`src/rtl/pipeline_pkg.sv`:
```
// Shared types for the memory-access stage: FSM states, pipeline register
// layouts and the alignment helper.
package pipeline_pkg;

  typedef enum logic [1:0] {
    IDLE  = 2'd0,
    WAIT  = 2'd1,
    FAULT = 2'd2
  } mem_state_t;

  localparam logic [1:0] WORD_ALIGN_MASK = 2'b11;

  typedef struct packed {
    logic [31:0] alu_result;
    logic [31:0] write_data;
    logic [4:0]  write_register;
    logic [31:0] branch_address;
    logic        zero;
    logic        branch;
    logic        mem_read;
    logic        mem_write;
    logic        reg_write;
    logic        mem_to_reg;
  } exmem_t;

  typedef struct packed {
    logic [31:0] read_data;
    logic [31:0] alu_result;
    logic [4:0]  write_register;
    logic        reg_write;
    logic        mem_to_reg;
  } memwb_t;

  function automatic logic is_aligned(input logic [31:0] addr);
    return (addr[1:0] & WORD_ALIGN_MASK) == 2'b00;
  endfunction

  function automatic memwb_t memwb_from_exmem(input exmem_t e, input logic [31:0] rdata);
    memwb_t m;
    m.read_data      = rdata;
    m.alu_result     = e.alu_result;
    m.write_register = e.write_register;
    m.reg_write      = e.reg_write;
    m.mem_to_reg     = e.mem_to_reg;
    return m;
  endfunction

endpackage

```
`src/rtl/mem_access_stage_if.sv`:
```
// Data-memory request/ready bus between the memory-access stage and memory.
interface mem_access_stage_if;
  logic        dmem_req;
  logic        dmem_we;
  logic [31:0] dmem_addr;
  logic [31:0] dmem_wdata;
  logic [31:0] dmem_rdata;
  logic        dmem_ready;

  modport master (
    output dmem_req, dmem_we, dmem_addr, dmem_wdata,
    input  dmem_rdata, dmem_ready
  );

  modport slave (
    input  dmem_req, dmem_we, dmem_addr, dmem_wdata,
    output dmem_rdata, dmem_ready
  );
endinterface

```
`src/rtl/mem_access_stage_mem_wait_timer.sv`:
```
// Saturating wait counter for an outstanding memory access; flags when the
// programmed number of wait cycles has elapsed.
module mem_wait_timer #(
  parameter int unsigned TIMEOUT_CYCLES = 15
) (
  input  logic clk,
  input  logic reset,
  input  logic count,
  input  logic clear,
  output logic timeout
);

  localparam logic [7:0] LIMIT = 8'(TIMEOUT_CYCLES);

  logic [7:0] cnt;

  // Count wait cycles, saturating at the top of the range; clear wins.
  always_ff @(posedge clk or negedge reset) begin
    if (!reset) begin
      cnt <= '0;
    end else if (clear) begin
      cnt <= '0;
    end else if (count && cnt != '1) begin
      cnt <= cnt + 8'd1;
    end
  end

  assign timeout = (cnt == LIMIT);

endmodule

```
`src/rtl/mem_access_stage.sv`:
```
// MEM pipeline stage: EX/MEM register, data-memory handshake, branch
// resolution, MEM/WB register and upstream stall generation.
module mem_access_stage
  import pipeline_pkg::*;
#(
  parameter int unsigned TIMEOUT_CYCLES = 15
) (
  input  logic                clk,
  input  logic                reset,
  input  logic [31:0]         alu_result_ex,
  input  logic [31:0]         write_data_ex,
  input  logic [4:0]          write_register_ex,
  input  logic [31:0]         branch_address_ex,
  input  logic                zero_ex,
  input  logic                ctrl_branch_ex,
  input  logic                ctrl_memRead_ex,
  input  logic                ctrl_memWrite_ex,
  input  logic                ctrl_regWrite_ex,
  input  logic                ctrl_memToReg_ex,
  mem_access_stage_if.master  dmem,
  output logic                stall,
  output logic                pc_src,
  output logic [31:0]         branch_target,
  output logic                mem_error,
  output logic [31:0]         read_data_mem_wb,
  output logic [31:0]         alu_result_mem_wb,
  output logic [4:0]          write_register_mem_wb,
  output logic                ctrl_regWrite_mem_wb,
  output logic                ctrl_memToReg_mem_wb
);

  exmem_t     exmem, exmem_in;
  memwb_t     memwb, memwb_next;
  mem_state_t state, state_next;
  logic       mem_op, aligned, req, err_set;
  logic       tmr_count, tmr_clear, tmr_timeout;
  logic [31:0] load_data;

  assign exmem_in = '{
    alu_result:     alu_result_ex,
    write_data:     write_data_ex,
    write_register: write_register_ex,
    branch_address: branch_address_ex,
    zero:           zero_ex,
    branch:         ctrl_branch_ex,
    mem_read:       ctrl_memRead_ex,
    mem_write:      ctrl_memWrite_ex,
    reg_write:      ctrl_regWrite_ex,
    mem_to_reg:     ctrl_memToReg_ex
  };

  assign mem_op    = exmem.mem_read | exmem.mem_write;
  assign aligned   = is_aligned(exmem.alu_result);
  assign load_data = exmem.mem_write ? '0 : dmem.dmem_rdata;

  mem_wait_timer #(.TIMEOUT_CYCLES(TIMEOUT_CYCLES)) u_timer (
    .clk     (clk),
    .reset   (reset),
    .count   (tmr_count),
    .clear   (tmr_clear),
    .timeout (tmr_timeout)
  );

  // Access sequencing: decide request, stall, MEM/WB contents and next state.
  // MEM/WB defaults to an all-zero bubble; only completed or non-memory
  // instructions overwrite it.
  always_comb begin
    state_next = state;
    req        = 1'b0;
    stall      = 1'b0;
    err_set    = 1'b0;
    tmr_count  = 1'b0;
    tmr_clear  = 1'b0;
    memwb_next = '0;
    case (state)
      IDLE: begin
        if (!mem_op) begin
          memwb_next = memwb_from_exmem(exmem, '0);
        end else if (!aligned) begin
          err_set = 1'b1;
        end else begin
          req = 1'b1;
          if (dmem.dmem_ready) begin
            memwb_next = memwb_from_exmem(exmem, load_data);
          end else begin
            stall      = 1'b1;
            tmr_count  = 1'b1;
            state_next = WAIT;
          end
        end
      end
      WAIT: begin
        req = 1'b1;
        if (dmem.dmem_ready) begin
          memwb_next = memwb_from_exmem(exmem, load_data);
          tmr_clear  = 1'b1;
          state_next = IDLE;
        end else if (tmr_timeout) begin
          stall      = 1'b1;
          err_set    = 1'b1;
          tmr_clear  = 1'b1;
          state_next = FAULT;
        end else begin
          stall     = 1'b1;
          tmr_count = 1'b1;
        end
      end
      FAULT: begin
        // EX/MEM still holds the aborted access here; it is dropped.
        if (!mem_op) begin
          memwb_next = memwb_from_exmem(exmem, '0);
        end
        state_next = IDLE;
      end
      default: state_next = IDLE;
    endcase
  end

  // Pipeline registers, FSM state and sticky error flag.
  always_ff @(posedge clk or negedge reset) begin
    if (!reset) begin
      exmem     <= '0;
      memwb     <= '0;
      state     <= IDLE;
      mem_error <= 1'b0;
    end else begin
      if (!stall) begin
        exmem <= exmem_in;
      end
      memwb <= memwb_next;
      state <= state_next;
      if (err_set) begin
        mem_error <= 1'b1;
      end
    end
  end

  assign dmem.dmem_req   = req;
  assign dmem.dmem_we    = exmem.mem_write;
  assign dmem.dmem_addr  = exmem.alu_result;
  assign dmem.dmem_wdata = exmem.write_data;

  assign pc_src        = exmem.branch & exmem.zero;
  assign branch_target = exmem.branch_address;

  assign read_data_mem_wb      = memwb.read_data;
  assign alu_result_mem_wb     = memwb.alu_result;
  assign write_register_mem_wb = memwb.write_register;
  assign ctrl_regWrite_mem_wb  = memwb.reg_write;
  assign ctrl_memToReg_mem_wb  = memwb.mem_to_reg;

endmodule
```
`src/flat_wrapper.sv`:
```
// flat-port wrapper written by rule: the top's interface ports become plain ports
module mem_access_stage_flat import pipeline_pkg::*;
#(
  parameter int unsigned TIMEOUT_CYCLES = 15
)
  (clk, reset, alu_result_ex, write_data_ex, write_register_ex, branch_address_ex, zero_ex, ctrl_branch_ex, ctrl_memRead_ex, ctrl_memWrite_ex, ctrl_regWrite_ex, ctrl_memToReg_ex, stall, pc_src, branch_target, mem_error, read_data_mem_wb, alu_result_mem_wb, write_register_mem_wb, ctrl_regWrite_mem_wb, ctrl_memToReg_mem_wb, dmem_dmem_req, dmem_dmem_we, dmem_dmem_addr, dmem_dmem_wdata, dmem_dmem_rdata, dmem_dmem_ready);
  mem_access_stage_if dmem_i ();
  input  logic clk;
  input  logic reset;
  input  logic [31:0] alu_result_ex;
  input  logic [31:0] write_data_ex;
  input  logic [4:0] write_register_ex;
  input  logic [31:0] branch_address_ex;
  input  logic zero_ex;
  input  logic ctrl_branch_ex;
  input  logic ctrl_memRead_ex;
  input  logic ctrl_memWrite_ex;
  input  logic ctrl_regWrite_ex;
  input  logic ctrl_memToReg_ex;
  output logic stall;
  output logic pc_src;
  output logic [31:0] branch_target;
  output logic mem_error;
  output logic [31:0] read_data_mem_wb;
  output logic [31:0] alu_result_mem_wb;
  output logic [4:0] write_register_mem_wb;
  output logic ctrl_regWrite_mem_wb;
  output logic ctrl_memToReg_mem_wb;
  output wire logic [$bits(dmem_i.dmem_req)-1:0] dmem_dmem_req;
  output wire logic [$bits(dmem_i.dmem_we)-1:0] dmem_dmem_we;
  output wire logic [$bits(dmem_i.dmem_addr)-1:0] dmem_dmem_addr;
  output wire logic [$bits(dmem_i.dmem_wdata)-1:0] dmem_dmem_wdata;
  input wire logic [$bits(dmem_i.dmem_rdata)-1:0] dmem_dmem_rdata;
  input wire logic [$bits(dmem_i.dmem_ready)-1:0] dmem_dmem_ready;
  assign dmem_dmem_req = dmem_i.dmem_req;
  assign dmem_dmem_we = dmem_i.dmem_we;
  assign dmem_dmem_addr = dmem_i.dmem_addr;
  assign dmem_dmem_wdata = dmem_i.dmem_wdata;
  assign dmem_i.dmem_rdata = dmem_dmem_rdata;
  assign dmem_i.dmem_ready = dmem_dmem_ready;
  mem_access_stage #(.TIMEOUT_CYCLES(TIMEOUT_CYCLES)) u_core (.clk(clk), .reset(reset), .alu_result_ex(alu_result_ex), .write_data_ex(write_data_ex), .write_register_ex(write_register_ex), .branch_address_ex(branch_address_ex), .zero_ex(zero_ex), .ctrl_branch_ex(ctrl_branch_ex), .ctrl_memRead_ex(ctrl_memRead_ex), .ctrl_memWrite_ex(ctrl_memWrite_ex), .ctrl_regWrite_ex(ctrl_regWrite_ex), .ctrl_memToReg_ex(ctrl_memToReg_ex), .dmem(dmem_i), .stall(stall), .pc_src(pc_src), .branch_target(branch_target), .mem_error(mem_error), .read_data_mem_wb(read_data_mem_wb), .alu_result_mem_wb(alu_result_mem_wb), .write_register_mem_wb(write_register_mem_wb), .ctrl_regWrite_mem_wb(ctrl_regWrite_mem_wb), .ctrl_memToReg_mem_wb(ctrl_memToReg_mem_wb));
endmodule
```
`config.mk`:
```
export PLATFORM = ihp-sg13g2
export DESIGN_NAME = mem_access_stage_flat
export DESIGN_NICKNAME = d
export VERILOG_FILES = /design/src/rtl/pipeline_pkg.sv /design/src/rtl/mem_access_stage_if.sv /design/src/rtl/mem_access_stage_mem_wait_timer.sv /design/src/rtl/mem_access_stage.sv /design/src/flat_wrapper.sv
export SDC_FILE = /design/constraint.sdc
export NUM_CORES = 1
export LEC_CHECK = 0
export BUFFER_PORTS_ARGS = -buffer_cell sg13g2_buf_4
export CAP_MARGIN = 20
export CORE_ASPECT_RATIO = 2
export CORE_UTILIZATION = 29
export CTS_CLUSTER_SIZE = 4
export DETAILED_ROUTE_END_ITERATION = 16
export PLACE_DENSITY_LB_ADDON = 0.3
export SYNTH_ARGS = -nofsm -noshare
export SYNTH_HDL_FRONTEND = slang
export SYNTH_HIERARCHICAL = 1
export SYNTH_SLANG_ARGS = --single-unit
```
`constraint.sdc`:
```
create_clock -name clk -period 3.5 [get_ports clk]
set_clock_uncertainty 0.05 [all_clocks]
set_input_delay 0.7 -clock clk [delete_from_list [all_inputs] [get_ports clk]]
set_output_delay 0.7 -clock clk [all_outputs]
set_load 0.05 [all_outputs]
```
==> qor.txt, run 1 <==
Max_cap viols = 0
CTS tree = done
DRT Metal2 WL = 16.3 mm
Num rows = 80
Comb power frac = 0.156
Fmax = 479 MHz
Largest net degree at the start of global routing = 17
Syn Inst Count = 551
Worst Setup Path Type = in -> reg
Final setup viols = 0
Layout Nets = 999
Top sig layer = Metal4
Post-CTS sizing = 0
Max-fanout violation count = 1
Clk buf depth = 3
Final hold vios = 0
Post-synth top area share = 0.678
Crit end category = flop
NetSw = 1530 uW
Final core occ = 0.425
Share of cells above drive strength 1 = 0.439
DRC violation count after routing = 0
Crit share post-route = 0.596
Root Buffer = buf_16
Leakage power = 1.87 uW
Clock-pin slew on the worst setup and hold paths = 0.02 ns
Chip Height = 342 um
CP most frequent cell = buf_1
Synth top cells by count = dfrbpq_1, buf_1, mux2_1
Distinct cells, synth = 27
CP arrival = 2.21 ns
CP bufs+invs = 5
Clk sinks = 189
Final instance count without filler cells = 858
Post-CTS Hold Buffers = 0
VDD IR-drop max = 4.47 mV
Yosys top cell by area = dfrbpq_1
Clock share of power = 0.385
Number of global-route vias before repair = 5036
Synthesized net count = 693
Final non-filler cell area = 19700 um2
Sw Share = 0.209
DR WL Metal4 = 157 um
Footprint of the multi-input gates = 3180 um2
First-pass GRT wire length = 43.5 mm
Startpoint class of the critical path = input pin
Ys Warns = 5
CTS H-Tree Depth = 5
Die width = 188 um
Initial antenna violation count = 0
Sequential-to-total area share from yosys stat = 0.678
Via/cell ratio = 5.29
Initial core utilization = 0.295
Gr ovfl total = 0
CTS Buf Count = 49
Register area = 9260 um2
WL Metal3 = 14.4 mm
Worst endpoint required time = 3.62 ns
Worst hold margin = 0.220 ns
Pwr dens = 370 nW/um2
Worst path slowest cell = buf_1
Outcome = finished with violations
Cell family with most CP delay = buffers and inverters
Detailed-route wire length = 30.9 mm
GRT Util Overall = 0.0642
CORE AREA = 46300 um2
Antenna-violating nets left = 0
Slew Viols, Final = 0
Failing checks = fanout limit
Setup TNS = 0 ns
DP HPWL = 25.2 mm
RSZ-0062 raised after global routing = false
Taps Inserted = 0
Sequential power share = 0.459
Layout area overhead = 44.2%
Syn Area/Cell = 24.8 um2
Int Pwr = 5770 uW
Routed WL per cell = 36.0 um
Insertion delay to the later sink of the worst-skew pair = 0.29 ns
Top-Level Pins = 314
Placed cell count = 806
Initial drt markers = 173
Die footprint = 64400 um2
Count leader, synth = dfrbpq_1
Worst-Margin Slew = 0.284 ns
Top cells by area, synth = dfrbpq_1, mux2_1, buf_1, nor2b_1, and2_1
# Post-CTS Setup Buffers = 0
Cell Chain, Critical Path = buf_4 -> nor2_1 -> and2_2 -> buf_1 -> buf_1 -> buf_1 -> buf_1 -> mux2_1
Worst slew margin = 0.887
Gp weighted congestion = 0.571
Layout fillers = 2645
Register bit total from synthesis = 189
Worst Hold Class = reg -> reg
Final min period = 2.09 ns
Crit path max fanout = 8
Post-Place Cell Area = 17400 um2
Post-synthesis cell area = 13700 um2
I/O Buffers = 313
Total vias in the final route = 4540
Worst path max stage delay = 0.25 ns
First-pass DRT Iterations = 4
Antenna cells = 0
Prevailing post-synth register cell = dfrbpq_1
[power groups by stage]
stage                     clock network (uW)  logic [uW]  registers (uW)
final                                   2810        1140            3350
after global routing                    2930        1200            3370
after CTS                               2850        1160            3350
after detailed placement                   0        1160            3370
after global placement                     0        1150            3370
after floorplan                            0         626            3480
[per-stage QoR]
| stage | worst slack (ns) | power (uW) |
|---|---|---|
| 3_5_place_dp | 1.10 | 4530 |
| 2_1_floorplan | 1.58 | 4100 |
| 6_report | 1.41 | 7290 |
| 3_3_place_gp | 1.12 | 4520 |
| 4_1_cts | 1.43 | 7360 |
| 5_1_grt | 1.33 | 7500 |
[worst paths after layout]
| check | to | slack, ns | cells past startpoint | from |
|---|---|---|---|---|
| min | u_core/write_register_mem_wb[1] | 0.22 | 1 | u_core/exmem[39] |
| max | u_core/dmem.dmem_wdata[11] | 1.41 | 8 | dmem_dmem_ready |
| max reg2reg | u_core/dmem.dmem_wdata[11] | 1.52 | 8 | u_core/dmem.dmem_addr[1] |
| min in group asynchronous | u_core/dmem.dmem_wdata[7] | 0.57 | 1 | reset |
| min reg2reg | u_core/write_register_mem_wb[1] | 0.22 | 1 | u_core/exmem[39] |
| max in group asynchronous | u_core/dmem.dmem_addr[14] | 1.95 | 4 | reset |
[layer usage]
metal,global-route usage,up-vias
Metal1,-,2522
Metal2,0.157,1994
Metal3,0.105,24
Metal4,0,0
Metal5,0,-
[final cells by class]
cell class                      count  share of cell area
Timing Repair Buffer              371               0.253
Inverter                            8             0.00221
Multi-Input combinational cell    238               0.161
Clock inverter                      3            0.000829
Clock buffer                       49               0.113
Sequential cell                   189               0.470
[placed cells by master, fill, tap and decap left out, types with 6 or more instances in the layout]
master and count:
buf_1 54, nor2b_1 40, dfrbpq_1 189, inv_1 11, nor3_1 6, nor2_1 10, buf_16 49, a21oi_1 11
buf_4 313, and2_1 37, mux2_1 98, mux2_2 8
[state kept, by name (all words and copies together), names as in the netlist]
name                          cells
u_core/alu_result_mem_wb         32
u_core/branch_target             32
u_core/ctrl_memToReg_mem_wb       1
u_core/ctrl_regWrite_mem_wb       1
u_core/dmem.dmem_addr            32
u_core/dmem.dmem_wdata           32
u_core/dmem.dmem_we               1
u_core/exmem                     10
u_core/mem_error                  1
u_core/read_data_mem_wb          32
u_core/state                      2
u_core/u_timer/cnt                8
u_core/write_register_mem_wb      5
[cell families after synthesis]
kind of cell           share of synthesized area
DFF                                        0.678
AOI/OAI and AO/OA                         0.0128
and+or+nand+nor                           0.0779
buffers and inverters                     0.0893
muxes                                      0.142
[worst register-to-register path, delay by kind of cell, from the launching register on]
family	cells	stage delay, ns
buffers and inverters	4	0.90
multiplexers	1	0.21
AO/OA/AOI/OAI	1	0.13
flip-flops	1	0.22
AND/OR/NAND/NOR	2	0.36
(Power assumes the default switching activity.)
==> inputs of run 2 (changes only) <==
==> constraint.sdc (replaced) <==
create_clock -name clk -period 1.85 [get_ports clk]
set_clock_uncertainty 0.05 [all_clocks]
set_input_delay 0.37 -clock clk [delete_from_list [all_inputs] [get_ports clk]]
set_output_delay 0.37 -clock clk [all_outputs]
set_load 0.05 [all_outputs]
==> qor.txt, run 2 (synthesis results as in run 1) <==
Clock-pin slew on the worst setup and hold paths = 0.02 ns (about the same)
Worst path max stage delay = 0.22 ns (was 0.25 ns)
Worst endpoint required time = 1.43 ns (was 3.62 ns)
Initial antenna violation count = 0 (unchanged)
Final hold vios = 0 (unchanged)
Final instance count without filler cells = 865 (was 858)
Total vias in the final route = 4627 (was 4540)
Root Buffer = buf_16 (unchanged)
Slew Viols, Final = 0 (unchanged)
Gr ovfl total = 0 (unchanged)
# Post-CTS Setup Buffers = 0 (unchanged)
Worst slew margin = 0.831 (was 0.887)
Crit share post-route = 0.853
Final setup viols = 0 (unchanged)
Max_cap viols = 0 (unchanged)
Startpoint class of the critical path = flop (was input pin)
Crit end category = output pin (was flop)
DP HPWL = 25.1 mm (was 25.2 mm)
Initial core utilization = 0.295 (unchanged)
Number of global-route vias before repair = 5302 (was 5036)
Largest net degree at the start of global routing = 17 (unchanged)
Placed cell count = 813 (was 806)
Worst-Margin Slew = 0.424 ns (was 0.284 ns)
Crit path from = u_core/dmem.dmem_addr[1] (was dmem_dmem_ready)
VDD IR-drop max = 9.26 mV (was 4.47 mV)
First-pass DRT Iterations = 4 (unchanged)
Slack of the worst reg-to-reg path = 0.32 ns (was 1.52 ns)
Worst path slowest cell = dfrbpq_1 (was buf_1)
Critical path destination = stall (was u_core/dmem.dmem_wdata[11])
First-pass GRT wire length = 44.3 mm (was 43.5 mm)
Worst Setup Path Type = reg -> out (was in -> reg)
Worst r2r dst = u_core/u_timer/cnt[6] (was u_core/dmem.dmem_wdata[11])
Failing checks = fanout limit (unchanged)
Num rows = 80 (unchanged)
Most common cell after layout, fill and taps aside = buf_4 (unchanged)
Antenna cells = 0 (unchanged)
Antenna-violating nets left = 0 (unchanged)
CORE AREA = 46300 um2 (unchanged)
Detailed-route wire length = 30.7 mm (was 30.9 mm)
R2R cell count = 8 (unchanged)
Worst Hold Class = in -> reg (was reg -> reg)
RSZ-0062 raised after global routing = false (unchanged)
Chip Height = 342 um (unchanged)
Top-Level Pins = 314 (unchanged)
Post-CTS sizing = 0 (unchanged)
Worst hold margin = 0.175 ns (was 0.220 ns)
Initial drt markers = 184 (was 173)
Clk sinks = 189 (unchanged)
Most frequent cells in the layout = buf_4, dfrbpq_1, mux2_1 (unchanged)
Leakage power = 1.86 uW (was 1.87 uW)
Routed WL per cell = 35.5 um (was 36.0 um)
Outcome = finished with violations (unchanged)
Post-CTS Hold Buffers = 0 (unchanged)
Fmax = 633 MHz
Final min period = 1.58 ns
Setup TNS = 0 ns (unchanged)
CP arrival = 1.16 ns (was 2.21 ns)
Layout Nets = 1006 (was 999)
Max-fanout violation count = 1 (unchanged)
Crit path max fanout = 8 (unchanged)
Pwr dens = 697 nW/um2 (was 370 nW/um2)
Worst r2r src = u_core/u_timer/cnt[0] (was u_core/dmem.dmem_addr[1])
DRC violation count after routing = 0 (unchanged)
Gp weighted congestion = 0.562 (was 0.571)
I/O Buffers = 313 (unchanged)
Taps Inserted = 0 (unchanged)
Layout area overhead = 45.1% (was 44.2%)
CTS H-Tree Depth = 5 (unchanged)
Clk buf depth = 3 (unchanged)
CTS Buf Count = 49 (unchanged)
Share of cells above drive strength 1 = 0.454 (was 0.439)
GRT Util Overall = 0.0649 (was 0.0642)
CTS tree = done (unchanged)
Die width = 188 um (unchanged)
Cell Chain, Critical Path = or2_1 -> o21ai_1 -> and2_2 -> buf_4 (was buf_4 -> nor2_1 -> and2_2 -> buf_1 -> buf_1 -> buf_1 -> buf_1 -> mux2_1)
Die footprint = 64400 um2 (unchanged)
Via/cell ratio = 5.35 (was 5.29)
Insertion delay to the later sink of the worst-skew pair = 0.29 ns (about the same)
run 2: worst min path at each step:
stage | end | cells after the start | startpoint | slack, ns
after global placement | u_core/write_register_mem_wb[3] | 1 | u_core/exmem[41] | 0.22
after floorplan | u_core/ctrl_memToReg_mem_wb | 1 | u_core/exmem[0] | 0.21
after global routing | u_core/read_data_mem_wb[13] | 2 | dmem_dmem_rdata[13] | 0.12
after detailed placement | u_core/write_register_mem_wb[1] | 1 | u_core/exmem[39] | 0.22
after CTS | u_core/read_data_mem_wb[13] | 2 | dmem_dmem_rdata[13] | 0.14
final | u_core/read_data_mem_wb[13] | 2 | dmem_dmem_rdata[13] | 0.18
run 2: area by class of cell:
class | count | area (um2)
Fill cell | 2658 | 26500
Sequential cell | 189 | 9260
Timing Repair Buffer | 378 | 5100
Multi-Input combinational cell | 238 | 3180
Clock buffer | 49 | 2220
Inverter | 8 | 43.5
Clock inverter | 3 | 16.3
run 2: where the power goes:
part,internal [uW],switching [uW]
sequential,6140,194
clock,3840,1460
combinational,953,1230
run 2: through the flow:
step | util | setup WS, ns | total power [uW] | area (um2)
6_report | 0.428 | 0.271 | 13800 | 19800
4_1_cts | 0.428 | 0.210 | 13900 | 19800
3_5_place_dp | 0.380 | 0.241 | 8590 | 17600
2_1_floorplan | - | 0.366 | 7760 | 13700
3_3_place_gp | 0.380 | 0.291 | 8570 | 17600
5_1_grt | 0.428 | 0.157 | 14200 | 19800
run 2: worst max-delay path, delay by kind of cell (launching register included):
| family | cells | cell delay (ns) |
|---|---|---|
| AOI/OAI and AO/OA | 1 | 0.12 |
| and+or+nand+nor | 2 | 0.36 |
| DFF | 1 | 0.22 |
| buffers and inverters | 1 | 0.17 |
run 2: metal layers:
metal	global-route usage	up-vias	wire length [um]
Metal1	-	2537	-
Metal4	0	0	98
Metal2	0.161	2067	16200
Metal3	0.105	23	14400
Metal5	0	-	0
